===== config.mk =====
export PLATFORM = ihp-sg13g2
export DESIGN_NAME = fetch_issue_queue
export DESIGN_NICKNAME = d
export VERILOG_FILES = /design/src/rtl/fetch_issue_queue.sv
export SDC_FILE = /design/constraint.sdc
export NUM_CORES = 2
export LEC_CHECK = 0
export ABC_AREA = 0
export BUFFER_PORTS_ARGS = -buffer_cell sg13g2_buf_1
export CAP_MARGIN = 25
export CORE_UTILIZATION = 45
export DETAILED_ROUTE_END_ITERATION = 8
export GPL_TIMING_DRIVEN = 0
export SYNTH_ARGS = -nofsm -noshare
export SYNTH_HDL_FRONTEND = slang
export SYNTH_SLANG_ARGS = --single-unit

===== constraint.sdc =====
create_clock -name clk -period 33.1 [get_ports clk]
set_clock_uncertainty 0.15 [all_clocks]
set_input_delay 8.275 -clock clk [delete_from_list [all_inputs] [get_ports clk]]
set_output_delay 8.275 -clock clk [all_outputs]
set_load 0.1 [all_outputs]

===== src/rtl/fetch_issue_queue.sv =====
// Dual-entry-per-cycle instruction queue between fetch and dual-issue decode.
// Buffers fetched instructions in program order and presents the two oldest to decode.
module fetch_issue_queue #(
    parameter int DEPTH = 8,
    parameter int CW    = $clog2(DEPTH) + 1
) (
    input  logic          clk,
    input  logic          reset,
    input  logic          flush,
    input  logic          in_valid_1,
    input  logic          in_valid_2,
    input  logic [31:0]   in_pc_1,
    input  logic [31:0]   in_pc_2,
    input  logic [31:0]   in_instr_1,
    input  logic [31:0]   in_instr_2,
    output logic          in_ready,
    output logic          out_valid_1,
    output logic          out_valid_2,
    output logic [31:0]   out_pc_1,
    output logic [31:0]   out_pc_2,
    output logic [31:0]   out_instr_1,
    output logic [31:0]   out_instr_2,
    output logic          out_adel_1,
    output logic          out_adel_2,
    input  logic          deq_1,
    input  logic          deq_2,
    output logic [CW-1:0] count
);
    localparam int AW = $clog2(DEPTH);

    logic [31:0]   pc_mem    [DEPTH];
    logic [31:0]   instr_mem [DEPTH];
    logic          adel_mem  [DEPTH];
    logic [AW-1:0] head;
    logic [AW-1:0] tail;
    logic [AW-1:0] head_p1;
    logic [AW-1:0] tail_p1;
    logic [1:0]    n_push;
    logic [1:0]    n_pop;
    logic          pop_1;
    logic          pop_2;

    // in_ready looks only at the registered count, keeping deq off its timing path
    assign in_ready    = (count <= CW'(DEPTH - 2));
    assign out_valid_1 = (count != '0);
    assign out_valid_2 = (count >= CW'(2));

    assign head_p1 = head + AW'(1);
    assign tail_p1 = tail + AW'(1);

    assign n_push = (in_ready && in_valid_1) ? (in_valid_2 ? 2'd2 : 2'd1) : 2'd0;
    assign pop_1  = deq_1 && out_valid_1;
    assign pop_2  = pop_1 && deq_2 && out_valid_2;
    assign n_pop  = {1'b0, pop_1} + {1'b0, pop_2};

    assign out_pc_1    = pc_mem[head];
    assign out_pc_2    = pc_mem[head_p1];
    assign out_instr_1 = instr_mem[head];
    assign out_instr_2 = instr_mem[head_p1];
    assign out_adel_1  = adel_mem[head];
    assign out_adel_2  = adel_mem[head_p1];

    // Flush wipes the queue exactly like reset, but on the clock edge
    always_ff @(posedge clk or posedge reset) begin
        if (reset) begin
            head  <= '0;
            tail  <= '0;
            count <= '0;
            for (int i = 0; i < DEPTH; i++) begin
                pc_mem[i]    <= '0;
                instr_mem[i] <= '0;
                adel_mem[i]  <= 1'b0;
            end
        end else if (flush) begin
            head  <= '0;
            tail  <= '0;
            count <= '0;
            for (int i = 0; i < DEPTH; i++) begin
                pc_mem[i]    <= '0;
                instr_mem[i] <= '0;
                adel_mem[i]  <= 1'b0;
            end
        end else begin
            if (n_push != 2'd0) begin
                pc_mem[tail]    <= in_pc_1;
                instr_mem[tail] <= in_instr_1;
                adel_mem[tail]  <= (in_pc_1[1:0] != 2'b00);
            end
            if (n_push == 2'd2) begin
                pc_mem[tail_p1]    <= in_pc_2;
                instr_mem[tail_p1] <= in_instr_2;
                adel_mem[tail_p1]  <= (in_pc_2[1:0] != 2'b00);
            end
            tail  <= tail + AW'(n_push);
            head  <= head + AW'(n_pop);
            count <= count + CW'(n_push) - CW'(n_pop);
        end
    end
endmodule


* After elaboration in Yosys (flattened, before gate mapping)
Index checks and enable logic that the tools add are counted.
Storage, ports and cells: flip-flop bits (word level) 530, bits in latches 0, RAM bits 0, memory bits (read-only) 0, bits of input ports 135, logic and storage cells 106, memories kept 0
Operators by class: add/subtract/negate cells 7, multipliers 0, div/mod/pow operators 0, $lt $le $gt $ge 8, eq/ne operators 1, shift operators 0, multiplexer cells 49, bitwise gates (word level) 4, reductions and logical operators 10
Operators with widths (number):
- two-way mux 256 bit | 8
- bitwise mux 256 bit | 4
- binary-select mux 32 bit (select 3 bit) | 4
- two-way mux 32 bit | 10
- demux 32 bit (select 3 bit) | 2
- two-way mux 8 bit | 4
- bitwise mux 8 bit | 2
- greater-or-equal comparator 4 bit (second input constant) | 4
- NOT 3 -> 4 bit | 4
- < comparator 4 x 1 -> 1 bit (second input constant) | 2
- adder 3 x 1 -> 3 bit (second input constant) | 2
- adder 3 x 2 -> 3 bit | 2
- binary-select mux 1 bit (select 3 bit) | 2
- demux 1 bit (select 3 bit) | 2
- logical AND 1 bit | 6
- two-way mux 1 bit | 6
- two-way mux 3 bit | 2
- nonzero test 2 bit | 3
- adder 4 x 2 -> 4 bit | 1
- greater-or-equal comparator 4 x 2 -> 1 bit (second input constant) | 1
- less-or-equal comparator 4 x 3 -> 1 bit (second input constant) | 1
- two-way mux 2 bit | 2
- two-way mux 4 bit | 1
- nonzero test 4 bit | 1
- 3 further kinds | 3

* Depth between registers and ports, before layout
word-level depth 11, gate-level depth with buffers 11, depth with buffers taken out 5

* Worst setup path before layout
No wires, ideal clock.
path kind reg-to-output, start point register count[0], end point output port in_ready, data arrival time 1442 ps, required time 24675 ps, slack 23233 ps, stages on the path, launching flop included 6, buffers on the path 3, cell sequence dfrbpq_1 > buf_16 > and3_2 > buf_4 > buf_8 > nor2_1
On the way: cells in the longest elaborated chain, start to end 1
RTL lines:
- start, declared | RTL line 27 | output logic [CW-1:0] count
- start signal, assigned | RTL line 96 | count <= count + CW'(n_push) - CW'(n_pop);
- less-or-equal comparator 4 x 3 -> 1 bit | RTL line 44 | assign in_ready = (count <= CW'(DEPTH - 2));
- end, declared | RTL line 16 | output logic in_ready,
No other way between the ends.

* Worst setup path after layout
start point register head[2], end point output port out_instr_1[29]
On the way: cells in the longest elaborated chain, start to end 4
RTL lines:
- start, declared | RTL line 34 | logic [AW-1:0] head;
- start signal, assigned | RTL line 95 | head <= head + AW'(n_pop);
- NOT 3 -> 4 bit (implied by the code) | RTL line 58 | assign out_instr_1 = instr_mem[head];
- binary-select mux 32 bit (select 3 bit) | RTL line 58
- two-way mux 32 bit (implied by the code) (2 in series) | RTL line 58
- end, declared | RTL line 21 | output logic [31:0] out_instr_1,
No other way between the ends. The select of a mux whose other input is x is not followed.

==> metrics.md <==
| Metric | Value |
|---|---|
| CTS tree | `done` |
| All-Layer GR Usage | `15.2%` |
| Synth Warn # | `1` |
| Area grow syn2layout | `12.1%` |
| Worst setup SP type | `register` |
| Total length of routed wires | `219 mm` |
| Leakage | `5210 nW` |
| Worst Path Required | `24.68 ns` |
| GPL Wtd Cong | `0.511` |
| Total chip power | `2.26 mW` |
| Total gr overflow | `0` |
| Layout cell share with drive strength beyond 1 | `13.7%` |
| Syn Area/Cell | `19.0 sq um` |
| Maxcap violations | `0` |
| Die area | `182000 sq um` |
| DR pass1 iterations | `5` |
| Reg clk slew, reported paths | `0.03 ns` |
| Number of antenna diodes | `0` |
| Top-level I/O count | `272` |
| Period minus WS final | `11.51 ns` |
| DR WL/cell | `51.4 um` |
| Status | `finished, violations left` |
| RSZ-0062 raised after global routing | `no` |
| Hold Path Class | `reg2reg` |
| Syn nets | `3755` |
| Crit Path Class | `reg2out` |
| Root buffer cell | `buf_16` |
| Worst Path Max Fanout | `8` |
| Multi-input gate area | `36700 sq um` |
| Fillers | `8302` |
| Dpl cell area | `72700 sq um` |
| Area of the core | `152000 sq um` |
| # resized after CTS | `0` |
| Slew HR | `72.8%` |
| Metal4 Track Usage GR | `1.23%` |
| CTS buffer count | `84` |
| Most used routing layer | `Metal2` |
| Fin. max-slew vios | `0` |
| Nature of the critical path endpoint | `primary output` |
| Final-report hold violation count | `0` |
| Worst VDD drop | `0.622 mV` |
| Global-route wire length before repair | `301 mm` |
| Pin count of the biggest net entering global routing | `17` |
| Post-synthesis sequential area ratio | `37.7%` |
| Final setup viols | `0` |
| Metal2 global-route usage | `34.1%` |
| Number of routed nets with antenna violations | `0` |
| Initial core utilization | `45.3%` |
| Max-fanout violation count | `1` |
| Metal3 usage | `25.8%` |
| N_taps | `0` |
| Compound-Gate Fraction of Synth Area | `0.727%` |
| Placement Rows | `103` |
| Mux contribution to synthesized area | `31.0%` |
| Measured slew at the worst slew-check pin | `0.683 ns` |
| Storage cell area | `26000 sq um` |
| Post-synthesis simple-gate area fraction | `21.3%` |
| DRT iter0 DRCs | `2662` |
| Mapped Cells | `3620` |
| Final nets | `4375` |
| Failing checks | `max-fanout violations` |
| Bufs on Longest Clock Path | `3` |
| Fmax | `86.9 MHz` |
| Via count | `32400` |
| Initial antenna violation count | `3` |
| Crit share post-route | `34.8%` |
| Die Height | `426 um` |
| Vias in the first global route | `32300` |
| Detailed Place HPWL | `169 mm` |
| Fin area | `77200 sq um` |
| H-tree level count | `4` |
| Clock latency on the worst-skew pair | `0.34 ns` |
| Postcts setup bufs | `0` |
| Vias per cell | `7.62` |
| DRC errors left | `0` |
| TritonCTS Sinks | `530` |
| Pwr Density | `29.3 nW/um^2` |
| #FFs+latches synth | `530` |
| Main combinational cell family by area after synthesis | `multiplexers` |
| CP arrival | `3.08 ns` |
| IO Port Bufs | `139` |
| Hold buffer count at CTS | `0` |
| Xor/xnor share of the synthesized area | `0.169%` |
| Cell variety after synth | `35` |
| Final TNS setup | `0 ns` |
| Synthesized area | `68900 sq um` |
| Die X | `426 um` |
## synth_stat cells
cell type | n | area (sq um)
nor2b_1 | 9 | 81.6
nand2b_1 | 13 | 118
nor4_2 | 4 | 87.1
buf_8 | 103 | 2430
nand3_1 | 6 | 54.4
and3_1 | 1 | 12.7
buf_2 | 75 | 680
nand2_1 | 16 | 116
and3_2 | 1 | 12.7
nand4_1 | 5 | 54.4
o21ai_1 | 16 | 145
and2_1 | 8 | 72.6
mux2_1 | 644 | 11700
a22oi_1 | 6 | 65.1
xor2_1 | 4 | 58.1
nor2_1 | 1010 | 7330
or3_1 | 1 | 12.7
buf_4 | 54 | 784
nor3_2 | 187 | 3050
nor4_1 | 4 | 43.5
inv_1 | 8 | 43.5
or2_1 | 4 | 36.3
nand2_2 | 2 | 21.8
buf_1 | 228 | 1650
nor2_2 | 39 | 425
buf_16 | 14 | 635
or4_1 | 1 | 14.5
nor3_1 | 336 | 3050
nand3b_1 | 3 | 38.1
mux4_1 | 254 | 9680
dfrbpq_1 | 530 | 26000
xnor2_1 | 4 | 58.1
nor2b_2 | 4 | 50.8
a21oi_1 | 16 | 145
a221oi_1 | 10 | 145
## through the flow
| step | utilization, % | instances | setup slack [ns] | hold slack, ns |
|---|---|---|---|---|
| 2_1_floorplan | - | 3620 | 15.57 | 0.175 |
| 3_3_place_gp | 45.9 | 3759 | 10.62 | 0.198 |
| 3_5_place_dp | 47.8 | 4154 | 22.00 | 0.203 |
| 4_1_cts | 50.7 | 4252 | 21.61 | 0.209 |
| 5_1_grt | 50.7 | 4252 | 21.47 | 0.231 |
| 6_report | 50.7 | 4252 | 21.59 | 0.211 |
## placed cells by master (no fill, tap or decap), drive strengths merged, types with 8 or more instances in the layout
master,count
nor4,8
nand2,18
mux4,254
buf,1106
nand2b,13
a221oi,10
and2,8
dfrbpq,530
nor2,1049
a21oi,16
mux2,644
nor2b,13
inv,8
nor3,523
o21ai,16
## cell type report
type | count | area share [%]
inverters | 8 | 0.0564
plain buffers | 474 | 8.01
repair buffers | 534 | 5.02
flip-flops and latches | 530 | 33.6
clock buffers | 98 | 5.76
multi-input cells | 2608 | 47.5
## kinds of logic (layout without fill, tap and decap cells)
kind of cell    count (synthesis)  in the layout
xor+xnor                        8              8
buf+inv                       482           1114
compound gates                 48             48
simple gates                 1654           1654
mux                           898            898
flops                         530            530
## where the power goes
group / internal (mW) / switching [mW] / total [mW]
clock: 0.430 / 0.225 / 0.659
sequential: 0.912 / 0.0164 / 0.928
combinational: 0.316 / 0.360 / 0.677
total: 1.66 / 0.602 / 2.26
## critical path, stage by stage, from the launching register on
cell      delay, ns
dfrbpq_1       0.16
buf_1          0.20
inv_1          0.10
buf_2          0.14
buf_1          0.31
buf_2          0.25
buf_1          0.37
buf_2          0.25
buf_1          0.34
mux2_1         0.23
buf_1          0.37
## path summary, 6_finish.rpt
path / from / endpoint / slack (ns) / cells after the start
setup / recovery: head[2]$_DFF_PP0_ / out_instr_1[29] / 21.59 / 10
hold / removal: adel_mem[2]$_DFF_PP0_ / adel_mem[2]$_DFF_PP0_ / 0.21 / 2
setup reg to reg: count[2]$_DFF_PP0_ / instr_mem[63]$_DFF_PP0_ / 30.15 / 15
hold reg to reg: adel_mem[2]$_DFF_PP0_ / adel_mem[2]$_DFF_PP0_ / 0.21 / 2
max in group asynchronous: reset / pc_mem[134]$_DFF_PP0_ / 22.90 / 7
min in group asynchronous: reset / instr_mem[233]$_DFF_PP0_ / 8.40 / 3
## routing by layer
metal	vias to the layer above	wire, um
Metal1	14600	-
Metal2	16000	98800
Metal3	1615	103000
Metal4	126	15000
Metal5	-	2280
## registers in the layout, summed over array words and instances, names as in the netlist
name       cells
head           3
tail           3
pc_mem       256
adel_mem       8
count          4
instr_mem    256
Note: power is estimated with default switching activity, not from simulation.
